### config.mk
export PLATFORM = asap7
export DESIGN_NAME = rsa_encrypt_controller
export DESIGN_NICKNAME = d
export VERILOG_FILES = /design/src/rtl/rsa_encrypt_controller.sv
export SDC_FILE = /design/constraint.sdc
export NUM_CORES = 1
export LEC_CHECK = 0
export BUFFER_PORTS_ARGS = -buffer_cell BUFx2_ASAP7_75t_R
export CORE_ASPECT_RATIO = 1.2
export CORE_MARGIN = 1.5
export CORE_UTILIZATION = 40
export CORNER = TC
export DETAILED_ROUTE_END_ITERATION = 10
export PLACE_DENSITY = 0.68
export SETUP_SLACK_MARGIN = 15.0
export SYNTH_ARGS = -nofsm -noshare
export SYNTH_HDL_FRONTEND = slang
export SYNTH_SLANG_ARGS = --single-unit
### constraint.sdc
# times in ps, capacitances in fF
create_clock -name clk -period 205 [get_ports clk]
set_input_delay 30.75 -clock clk [delete_from_list [all_inputs] [get_ports clk]]
set_output_delay 30.75 -clock clk [all_outputs]
set_load 0.5 [all_outputs]
### src/rtl/rsa_encrypt_controller.sv
// -----------------------------------------------------------------------------
// rsa_encrypt_controller
//
// Sequencing FSM placed directly upstream of the RSA modular-exponentiation
// datapath (n = 3233, e = 17). It accepts one plaintext byte over a
// valid/ready handshake. It then steps the datapath through initialize and
// repeated multiply/modulo rounds until the datapath reports completion. The
// controller captures the 16-bit ciphertext and offers it downstream over a
// second valid/ready handshake. An iteration watchdog aborts the transaction
// if completion is never reported.
//
// Ports
//   clk, rst_n              : clock (rising edge), async active-low reset
//   in_valid/in_ready       : plaintext handshake; in_ready high only in IDLE
//   in_data[7:0]            : plaintext byte
//   data[7:0]               : held plaintext byte presented to the datapath
//   initialize, en_multiply,
//   en_modulo, done         : datapath strobes; one-hot, Moore decodes of state
//   is_multiplication_done  : datapath completion flag (registered in datapath)
//   output_data[15:0]       : datapath result, valid the cycle after done
//   out_valid/out_ready     : ciphertext handshake
//   out_data[15:0]          : ciphertext, held stable while out_valid is high
//   busy                    : high in every state except IDLE
//   err                     : one-cycle pulse on watchdog abort
//
// MAX_ITERS must be strictly below 2**CNT_W so that the saturating iteration
// counter can represent the abort threshold.
// -----------------------------------------------------------------------------
module rsa_encrypt_controller #(
  parameter int unsigned MAX_ITERS = 16,
  parameter int unsigned CNT_W     = 5
) (
  input  logic        clk,
  input  logic        rst_n,
  input  logic        in_valid,
  input  logic [7:0]  in_data,
  output logic        in_ready,
  output logic [7:0]  data,
  output logic        initialize,
  output logic        en_multiply,
  output logic        en_modulo,
  output logic        done,
  input  logic        is_multiplication_done,
  input  logic [15:0] output_data,
  output logic        out_valid,
  output logic [15:0] out_data,
  input  logic        out_ready,
  output logic        busy,
  output logic        err
);

  typedef enum logic [3:0] {
    S_IDLE,
    S_INIT,
    S_MULT,
    S_MOD,
    S_CHECK,
    S_FINISH,
    S_CAPTURE,
    S_OUT,
    S_ABORT
  } state_e;

  localparam logic [CNT_W-1:0] ITER_LIMIT = CNT_W'(MAX_ITERS);

  state_e            state_q,     state_d;
  logic [7:0]        data_q,      data_d;
  logic [CNT_W-1:0]  iter_cnt_q,  iter_cnt_d;
  logic [15:0]       out_data_q,  out_data_d;
  logic              out_valid_q, out_valid_d;

  // NOTE: state registers use non-blocking assignments so every flop samples
  // its next-state value from the same pre-edge snapshot.
  always_ff @(posedge clk or negedge rst_n) begin
    if (!rst_n) begin
      state_q     <= S_IDLE;
      data_q      <= '0;
      iter_cnt_q  <= '0;
      out_data_q  <= '0;
      out_valid_q <= 1'b0;
    end else begin
      state_q     <= state_d;
      data_q      <= data_d;
      iter_cnt_q  <= iter_cnt_d;
      out_data_q  <= out_data_d;
      out_valid_q <= out_valid_d;
    end
  end

  // NOTE: every signal driven here gets a hold-value default first, so no
  // path through the case leaves it unassigned and no latch is inferred.
  always_comb begin
    state_d     = state_q;
    data_d      = data_q;
    iter_cnt_d  = iter_cnt_q;
    out_data_d  = out_data_q;
    out_valid_d = out_valid_q;

    case (state_q)
      S_IDLE: begin
        // in_ready is asserted throughout IDLE, so in_valid alone completes
        // the handshake here.
        if (in_valid) begin
          data_d     = in_data;
          iter_cnt_d = '0;
          state_d    = S_INIT;
        end
      end
      S_INIT: state_d = S_MULT;
      S_MULT: begin
        // Saturate rather than wrap so a runaway datapath cannot skip the
        // abort threshold.
        if (iter_cnt_q != ITER_LIMIT) iter_cnt_d = iter_cnt_q + CNT_W'(1);
        state_d = S_MOD;
      end
      S_MOD: state_d = S_CHECK;
      S_CHECK: begin
        // Completion wins over the watchdog when both happen on the last round.
        if (is_multiplication_done)        state_d = S_FINISH;
        else if (iter_cnt_q == ITER_LIMIT) state_d = S_ABORT;
        else                               state_d = S_MULT;
      end
      S_FINISH: state_d = S_CAPTURE;
      S_CAPTURE: begin
        // The datapath latches its result on the done edge, so output_data
        // is valid in this cycle.
        out_data_d  = output_data;
        out_valid_d = 1'b1;
        state_d     = S_OUT;
      end
      S_OUT: begin
        if (out_ready) begin
          out_valid_d = 1'b0;
          state_d     = S_IDLE;
        end
      end
      S_ABORT: state_d = S_IDLE;
      default: state_d = S_IDLE;
    endcase
  end

  // Moore decodes: strobes and handshake qualifiers depend on state only.
  assign in_ready    = (state_q == S_IDLE);
  assign busy        = (state_q != S_IDLE);
  assign initialize  = (state_q == S_INIT);
  assign en_multiply = (state_q == S_MULT);
  assign en_modulo   = (state_q == S_MOD);
  assign done        = (state_q == S_FINISH);
  assign err         = (state_q == S_ABORT);
  assign data        = data_q;
  assign out_data    = out_data_q;
  assign out_valid   = out_valid_q;

endmodule

==> flow_metrics.env, run 1 <==
export IMPL_area_growth_syn_to_layout_pct=50.7
export IMPL_synth_distinct_cells=31
export IMPL_seq_area_frac_synth_pct=51.8
export IMPL_gp_congestion=0.526
export IMPL_criticalPathCategory="reg2out"
export IMPL_crit_fanout=6
export IMPL_switchingPower_mw=0.392
export IMPL_power_leakage_nw=31.2
export IMPL_finalCriticalPeriod_ps=258
export IMPL_worst_setup_path_end_kind="primary output"
export IMPL_path_cells="BUFx3 -> BUFx3 -> AND4x2 -> BUFx3"
export IMPL_coreArea_sq_um=60.1
export IMPL_post_place_cells=334
export IMPL_hp_class="in2async"
export IMPL_ant_nets=0
export IMPL_vias=1999
export IMPL_overflow=0
export IMPL_finalCritPeriodShare_pct=126
export IMPL_final_cell_mix="BUFx2 (57), DFFASRHQNx1 (34), TIEHIx1 (34), INVx1 (29), BUFx3 (29)"
export IMPL_seq_power_share_pct=30.0
export IMPL_p_int_mw=0.768
export IMPL_fin_ws_ps=-52.9
export IMPL_slowest_delay_ps=70
export IMPL_tritoncts="built"
export IMPL_grt_total_usage_pct=6.14
export IMPL_final_common_cell="BUFx2"
export IMPL_ctsRootBufferMaster="BUFx2"
export IMPL_drc=0
export IMPL_cts_sinks=34
export IMPL_skew_ps=5.10
export IMPL_holdWs_ps=-0.878
export IMPL_max_freq_mhz=3880
export IMPL_die_area_sq_um=119
export IMPL_cpMostUsedCell="BUFx3"
export IMPL_violations="negative hold slack, negative setup slack"
export IMPL_fin_nets=333
export IMPL_status="finished, violations left"
export IMPL_cp_start_kind="flip-flop"
export IMPL_clk_latency_ps=52
export IMPL_detail_route_iter0_violations=23
export IMPL_pwr_share_comb_pct=58.7
export IMPL_finalHoldViolations=2
export IMPL_clockBufferDepth=2
export IMPL_hpwl_microns=403
export IMPL_path_clk_slew_ps=34
export IMPL_critPathSlowestCell="DFFASRHQNx1"
export IMPL_numCtsBuffers=5
export IMPL_cellPowerDensity_mw_per_mm2=31000
export IMPL_drv_slew=0
export IMPL_setup_viol=41
export IMPL_die_w_microns=10.2
export IMPL_netlist_instances=171
export IMPL_avgRoutedWirePerCell_microns=1.59
export IMPL_stdcell_count=367
export IMPL_diodes=0
export IMPL_ys_flop_type="DFFASRHQNx1"
export IMPL_relSlewSlack_pct=53.4
export IMPL_ys_seq_elements=34
export IMPL_async_flop_share_pct=100
export IMPL_core_rowCount=31
export IMPL_ir_drop_mv=6.36
export IMPL_drt_pass1_iter_count=4
export IMPL_grt_pass1_wl_microns=916
export IMPL_maxCapViolations=0
export IMPL_sw_frac_of_total_pct=33.8
export IMPL_grt_pass1_vias=1915
export IMPL_io_buffers=60
export IMPL_yosys_warnings=1
export IMPL_avgSynthCellArea_sq_um=0.145
export IMPL_drive_gt1_share_pct=51.1
export IMPL_power_mw=1.16
export IMPL_cp_arrival_ps=227
export IMPL_routed_wl_microns=582
export IMPL_start_util_pct=41.4
export IMPL_power_frac_clock_pct=11.3
export IMPL_rsz0062_at_grt="yes"
export IMPL_vias_per_cell=5.45
export IMPL_synth_area_sq_um=24.9
export IMPL_htreeDepth=2
export IMPL_worst_pin_slew_ps=149
export IMPL_required_ps=174
export IMPL_ios=61
export IMPL_grt_max_degree=35
export IMPL_fp_dieH_microns=11.6
[synthesized netlist by cell type (2+ instances only)]
master,n,area (sq um)
OR2x2,2,0.175
BUFx6f,6,0.875
AND2x2,18,1.57
OA22x2,2,0.292
XNOR2x2,2,0.321
AND4x2,4,0.467
AND3x1,12,1.05
OR3x1,4,0.350
AO32x1,2,0.233
OA211x2,3,0.350
INVx1,32,1.40
OAI21x1,7,0.816
AO21x1,24,2.10
DFFASRHQNx1,34,12.9
NAND2x1,2,0.175
INVx2,2,0.117
[what timing repair did]
item,4_1_cts,5_1_grt
endpoints found under the hold margin,0,1
gates resized for setup,35,8
hold buffers,0,1
endpoints found under the setup margin,41,44
pin swaps,25,10
setup buffers,14,8
gates cloned,5,0
[power by group through the flow]
| stage | logic [mW] | registers, mW | clock network [mW] |
|---|---|---|---|
| 5_1_grt | 0.715 | 0.354 | 0.139 |
| 6_report | 0.680 | 0.349 | 0.131 |
| 3_3_place_gp | 0.530 | 0.359 | 0 |
| 2_1_floorplan | 0.379 | 0.354 | 0 |
| 4_1_cts | 0.650 | 0.352 | 0.133 |
| 3_5_place_dp | 0.533 | 0.361 | 0 |
[cell families (layout without fill, tap and decap cells)]
group | after synthesis | in the layout | synth area share, %
AO/OA/AOI/OAI | 39 | 39 | 15.7
XOR/XNOR | 3 | 3 | 1.94
buffers and inverters | 45 | 143 | 11.4
flip-flops | 34 | 34 | 51.8
other | 1 | 34 | 0.176
AND/OR/NAND/NOR | 49 | 52 | 19.0
[state kept, by name, indices dropped and copies added (netlist names)]
name	cells
data	8
iter_cnt_q	5
out_data	16
out_valid	1
state_q	4
[worst paths after layout]
kind / start / endpoint / slack [ps] / cells past startpoint
hold reg to reg: out_data[2] / out_data[2] / 67 / 2
max in group asynchronous: rst_n / data[7] / 173 / 1
min in group clk: in_data[3] / data[3] / 4 / 3
hold / removal: rst_n / out_data[15] / -0.9 / 1
setup reg to reg: state_q[0] / iter_cnt_q[1] / -41 / 7
setup / recovery: state_q[0] / err / -53 / 4
[critical path, delay by kind of cell (launching register included)]
family / cells / cell delay [ps]
flops: 1 / 70
simple gates: 1 / 38
buf+inv: 3 / 67
[per-layer routing]
metal,vias to the layer above,GRT usage (%),routed length [microns]
M2,1072,12.0,202
M3,116,12.2,280
M1,784,-,-
M4,27,3.36,69
M5,0,2.52,29
M7,-,0,0
M6,0,0,0
[area by class of cell]
class / count / area, sq um
clock buffer: 7 / 0.744
clock inverter: 1 / 0.0875
sequential: 34 / 12.9
multi-input combinational: 94 / 9.80
tap: 62 / 1.81
timing repair buffer: 97 / 8.63
fill: 340 / 22.6
tie: 34 / 1.49
timing repair inverter: 2 / 0.190
inverter: 36 / 1.84
[stage by stage]
stage / util, % / cell area (sq um) / setup TNS, ps / setup WS [ps]
6_report: 62.3 / 37.5 / -939 / -52.9
5_1_grt: 62.3 / 37.5 / -1165 / -62.0
4_1_cts: 61.1 / 36.8 / -1011 / -57.8
3_5_place_dp: 55.1 / 33.1 / -348 / -17.0
3_3_place_gp: 55.1 / 33.1 / -299 / -14.4
2_1_floorplan: - / 26.4 / 0 / 1.27
Note: power is estimated with default switching activity, not from simulation.
==> run 2, diff against run 1 <==
--- a/config.mk
+++ b/config.mk
@@ -13,6 +13,7 @@
 export DETAILED_ROUTE_END_ITERATION = 10
 export PLACE_DENSITY = 0.68
 export SETUP_SLACK_MARGIN = 15.0
+export SKIP_LAST_GASP = 1
 export SYNTH_ARGS = -nofsm -noshare
 export SYNTH_HDL_FRONTEND = slang
 export SYNTH_SLANG_ARGS = --single-unit
==> flow_metrics.env, run 2 (synthesis results as in run 1) <==
export IMPL_status="finished, violations left"
export IMPL_violations="negative hold slack, negative setup slack"
export IMPL_numCtsBuffers=5
export IMPL_m4_length_microns=69
export IMPL_overflow=0
export IMPL_grt_total_usage_pct=6.13
export IMPL_htreeDepth=2
export IMPL_avgRoutedWirePerCell_microns=1.59
export IMPL_drt_m2_wl_microns=203
export IMPL_wl_m3_microns=280
export IMPL_required_ps=174
export IMPL_ctsRootBufferMaster="BUFx2"
export IMPL_power_mw=1.16
export IMPL_skew_ps=5.00
export IMPL_finalCoreUtilization_pct=62.3
export IMPL_clk_latency_ps=52
export IMPL_cp_start_kind="flip-flop"
export IMPL_worst_pin_slew_ps=149
export IMPL_crit_fanout=6
export IMPL_stdcell_count=367
export IMPL_placed_area_sq_um=33.1
export IMPL_routed_wl_microns=583
export IMPL_drive_gt1_share_pct=51.1
export IMPL_nFillCells=340
export IMPL_ant_nets=0
export IMPL_tritoncts="built"
export IMPL_criticalPathCategory="reg2out"
export IMPL_finalHoldViolations=2
export IMPL_diodes=0
export IMPL_maxCapViolations=0
export IMPL_final_cell_mix="BUFx2 (57), DFFASRHQNx1 (34), TIEHIx1 (34), INVx1 (29), BUFx3 (29)"
export IMPL_multiInputGateArea_sq_um=9.80
export IMPL_area_growth_syn_to_layout_pct=50.6
export IMPL_coreArea_sq_um=60.1
export IMPL_stdcell_area_sq_um=37.4
export IMPL_place_ws_ps=-17.0
export IMPL_power_leakage_nw=31.1
export IMPL_hpwl_microns=403
export IMPL_rsz0062_at_grt="yes"
export IMPL_vias_per_cell=5.47
export IMPL_hp_class="in2async"
export IMPL_ios=61
export IMPL_drv_slew=0
export IMPL_grt_pass1_wl_microns=915
export IMPL_path_clk_slew_ps=34
export IMPL_cellPowerDensity_mw_per_mm2=30900
export IMPL_io_buffers=60
export IMPL_post_place_cells=334
export IMPL_worst_setup_path_end_kind="primary output"
export IMPL_die_area_sq_um=119
export IMPL_cp_arrival_ps=227
export IMPL_grt_max_degree=35
export IMPL_vias=2009
export IMPL_holdWs_ps=-0.888
export IMPL_gp_congestion=0.526
export IMPL_register_area_sq_um=12.9
export IMPL_fin_nets=333
export IMPL_tns_ps=-938
export IMPL_final_common_cell="BUFx2"
export IMPL_largest_reg_flops=16
export IMPL_setup_viol=41
export IMPL_clockBufferDepth=2
export IMPL_fp_dieH_microns=11.6
export IMPL_core_rowCount=31
export IMPL_die_w_microns=10.2
export IMPL_finalCritPeriodShare_pct=126
export IMPL_grt_pass1_vias=1909
export IMPL_detail_route_iter0_violations=23
export IMPL_ir_drop_mv=6.35
export IMPL_relSlewSlack_pct=53.4
export IMPL_drc=0
export IMPL_finalCriticalPeriod_ps=258
export IMPL_cts_sinks=34
export IMPL_fin_ws_ps=-52.8
export IMPL_start_util_pct=41.4
export IMPL_max_freq_mhz=3880
export IMPL_top_layer_used="M5"
export IMPL_drt_pass1_iter_count=4
## run 2: changes by cell type in the layout (fill, tap and decap cells not counted)
| cell | delta |
|---|---|
| BUFx4f | +1 |
| BUFx6f | -1 |
## run 2: power by group
part           internal (mW)  switching, mW
combinational          0.391          0.288
clock                 0.0637         0.0672
sequential             0.312         0.0368
## run 2: timing repair
item,in CTS,in global routing
endpoints found under the hold margin,0,1
gates resized for setup,34,8
pin swaps,25,11
cloned,5,0
setup buffers,14,8
hold buffers,0,1
setup endpoints to repair,41,44
## run 2: critical path, cell delays in order, from the launching register on
cell         delay, ps
DFFASRHQNx1         69
BUFx3               25
BUFx3               23
AND4x2              38
BUFx3               18
## run 2: final cells by class
class	count	area share, %
inverters	36	4.91
repair buffers	97	23.0
tie cells	34	3.97
clock inverters	1	0.234
well taps	62	4.83
multi-input cells	94	26.2
repair inverters	2	0.506
flip-flops and latches	34	34.4
clock buffers	7	1.99
## run 2: path summary, 6_finish.rpt
kind	from	endpoint	slack [ps]	cells past startpoint
max	state_q[0]	err	-53	4
min	rst_n	out_data[15]	-0.9	1
max reg2reg	state_q[0]	iter_cnt_q[1]	-41	7
min reg2reg	out_data[2]	out_data[2]	67	2
max in group asynchronous	rst_n	data[7]	172	1
min in group clk	in_data[3]	data[3]	4	3
## run 2: layer usage
metal  vias to the layer above  GRT usage, %
M1                         784             -
M2                        1079          12.0
M3                         119          12.2
M4                          27          3.36
M5                           0          2.52
M6                           0             0
M7                           -             0
==> run 3, diff against run 2 <==
--- a/config.mk
+++ b/config.mk
@@ -8,12 +8,11 @@
 export BUFFER_PORTS_ARGS = -buffer_cell BUFx2_ASAP7_75t_R
 export CORE_ASPECT_RATIO = 1.2
 export CORE_MARGIN = 1.5
-export CORE_UTILIZATION = 40
+export CORE_UTILIZATION = 25
 export CORNER = TC
 export DETAILED_ROUTE_END_ITERATION = 10
-export PLACE_DENSITY = 0.68
 export SETUP_SLACK_MARGIN = 15.0
-export SKIP_LAST_GASP = 1
+export SKIP_CTS_REPAIR_TIMING = 1
 export SYNTH_ARGS = -nofsm -noshare
 export SYNTH_HDL_FRONTEND = slang
 export SYNTH_SLANG_ARGS = --single-unit
==> flow_metrics.env, run 3 (synthesis results as in run 1) <==
export IMPL_finalCritPeriodShare_pct=126
export IMPL_drt_pass1_iter_count=3
export IMPL_final_common_cell="BUFx2"
export IMPL_status="finished, violations left"
export IMPL_ir_drop_mv=6.03
export IMPL_overflow=0
export IMPL_worst_path_buf_inv=3
export IMPL_nFillCells=512
export IMPL_routed_wl_microns=563
export IMPL_htreeDepth=2
export IMPL_drive_gt1_share_pct=49.5
export IMPL_final_cell_mix="BUFx2 (54), DFFASRHQNx1 (34), TIEHIx1 (34), BUFx3 (31), INVx1 (29)"
export IMPL_core_rowCount=40
export IMPL_path_cells="BUFx3 -> INVx2 -> AND2x4 -> AND3x1 -> BUFx3"
export IMPL_clockBufferDepth=2
export IMPL_vias_per_cell=5.15
export IMPL_fp_dieH_microns=13.9
export IMPL_hp_class="in2async"
export IMPL_place_ws_ps=-13.8
export IMPL_largest_reg_flops=16
export IMPL_grt_pass1_wl_microns=848
export IMPL_numCtsBuffers=5
export IMPL_diodes=0
export IMPL_tritoncts="built"
export IMPL_io_buffers=60
export IMPL_post_place_cells=351
export IMPL_crit_fanout=4
export IMPL_maxCapViolations=0
export IMPL_setup_viol=39
export IMPL_ctsRootBufferMaster="BUFx4"
export IMPL_hpwl_microns=417
export IMPL_detail_route_iter0_violations=36
export IMPL_finalHoldViolations=0
export IMPL_grt_pass1_vias=1701
export IMPL_vias=1930
export IMPL_required_ps=174
export IMPL_ant_nets=0
export IMPL_finalCriticalPeriod_ps=259
export IMPL_cp_arrival_ps=228
export IMPL_grt_total_usage_pct=3.90
export IMPL_gp_congestion=0.514
export IMPL_grt_max_degree=35
export IMPL_max_freq_mhz=3860
export IMPL_stdcell_count=375
export IMPL_skew_ps=2.20
export IMPL_avgRoutedWirePerCell_microns=1.50
export IMPL_violations="negative setup slack"
export IMPL_relSlewSlack_pct=52.5
export IMPL_worst_setup_path_end_kind="primary output"
export IMPL_rr_startpoint="state_q[2]"
export IMPL_cp_top_family="flip-flops"
export IMPL_power_leakage_nw=28.3
export IMPL_cpMostUsedCell="BUFx3"
export IMPL_critPathSlowestCell="DFFASRHQNx1"
export IMPL_ios=61
export IMPL_criticalPathCategory="reg2out"
export IMPL_rsz0062_at_grt="yes"
export IMPL_drv_slew=0
export IMPL_fin_ws_ps=-53.9
export IMPL_die_w_microns=12.1
export IMPL_clk_latency_ps=54
export IMPL_crit_start="state_q[0]"
export IMPL_start_util_pct=25.4
export IMPL_reg2reg_to="out_data[7]"
export IMPL_cts_sinks=34
export IMPL_coreArea_sq_um=98.0
export IMPL_cellPowerDensity_mw_per_mm2=30400
export IMPL_die_area_sq_um=168
export IMPL_worst_pin_slew_ps=152
export IMPL_r2r_setup_slack_ps=-22
export IMPL_cp_start_kind="flip-flop"
export IMPL_reg2reg_depth=6
export IMPL_drc=0
export IMPL_slowest_delay_ps=68
export IMPL_area_growth_syn_to_layout_pct=46.4
export IMPL_path_clk_slew_ps=21
export IMPL_fin_nets=323
==> run 3: cell types whose count changed in the layout (fill, tap and decap cells not counted), moves of 3 or more <==
| cell | before | now |
|---|---|---|
| BUFx4 | 0 | 5 |
| BUFx2 | 57 | 54 |
| AND2x4 | 4 | 1 |
| AND2x2 | 14 | 17 |
| INVx4 | 5 | 1 |
| BUFx6f | 14 | 7 |
==> run 3: final cells by class <==
cell class / instances / area (sq um) / area share [%]
flip-flops and latches: 34 / 12.9 / 35.4
well taps: 80 / 2.33 / 6.41
clock buffers: 8 / 0.962 / 2.64
repair buffers: 92 / 7.71 / 21.2
multi-input cells: 91 / 9.21 / 25.3
inverters: 36 / 1.79 / 4.93
tie cells: 34 / 1.49 / 4.09
==> run 3: worst max path at each step <==
stage / end / slack [ps] / cells past startpoint
final: done / -54 / 5
after global routing: done / -60 / 5
after CTS: en_multiply / -70 / 4
after detailed placement: state_q[1] / -14 / 5
after global placement: state_q[2] / -8 / 5
after floorplan: out_data[6] / 1 / 6
==> run 3: per-layer routing <==
layer  track usage (%)  vias to the layer above  wire length (microns)
M2                8.68                     1034                    227
M4                2.22                       27                     61
M6                   0                        0                      0
M3                7.09                      111                    248
M5                1.25                        0                     26
M1                   -                      758                      -
M7                   0                        -                      0
==> run 3: report_power, final <==
part,switching (mW),internal (mW)
sequential,0.0338,0.313
combinational,0.264,0.345
clock,0.0647,0.0854
total,0.362,0.743
==> run 3: stage by stage <==
| stage | hold slack (ps) | cell area, sq um | TNS [ps] | power [mW] | util [%] |
|---|---|---|---|---|---|
| global placement | 56.8 | 33.5 | -196 | 0.894 | 34.2 |
| finish | 0.424 | 36.4 | -845 | 1.11 | 37.1 |
| CTS | 1.63 | 34.5 | -758 | 1.05 | 35.2 |
| global route | 2.60 | 36.4 | -1073 | 1.15 | 37.1 |
| detailed placement | 58.8 | 33.5 | -273 | 0.899 | 34.2 |
| floorplan | 9.59 | 26.4 | 0 | 0.733 | - |
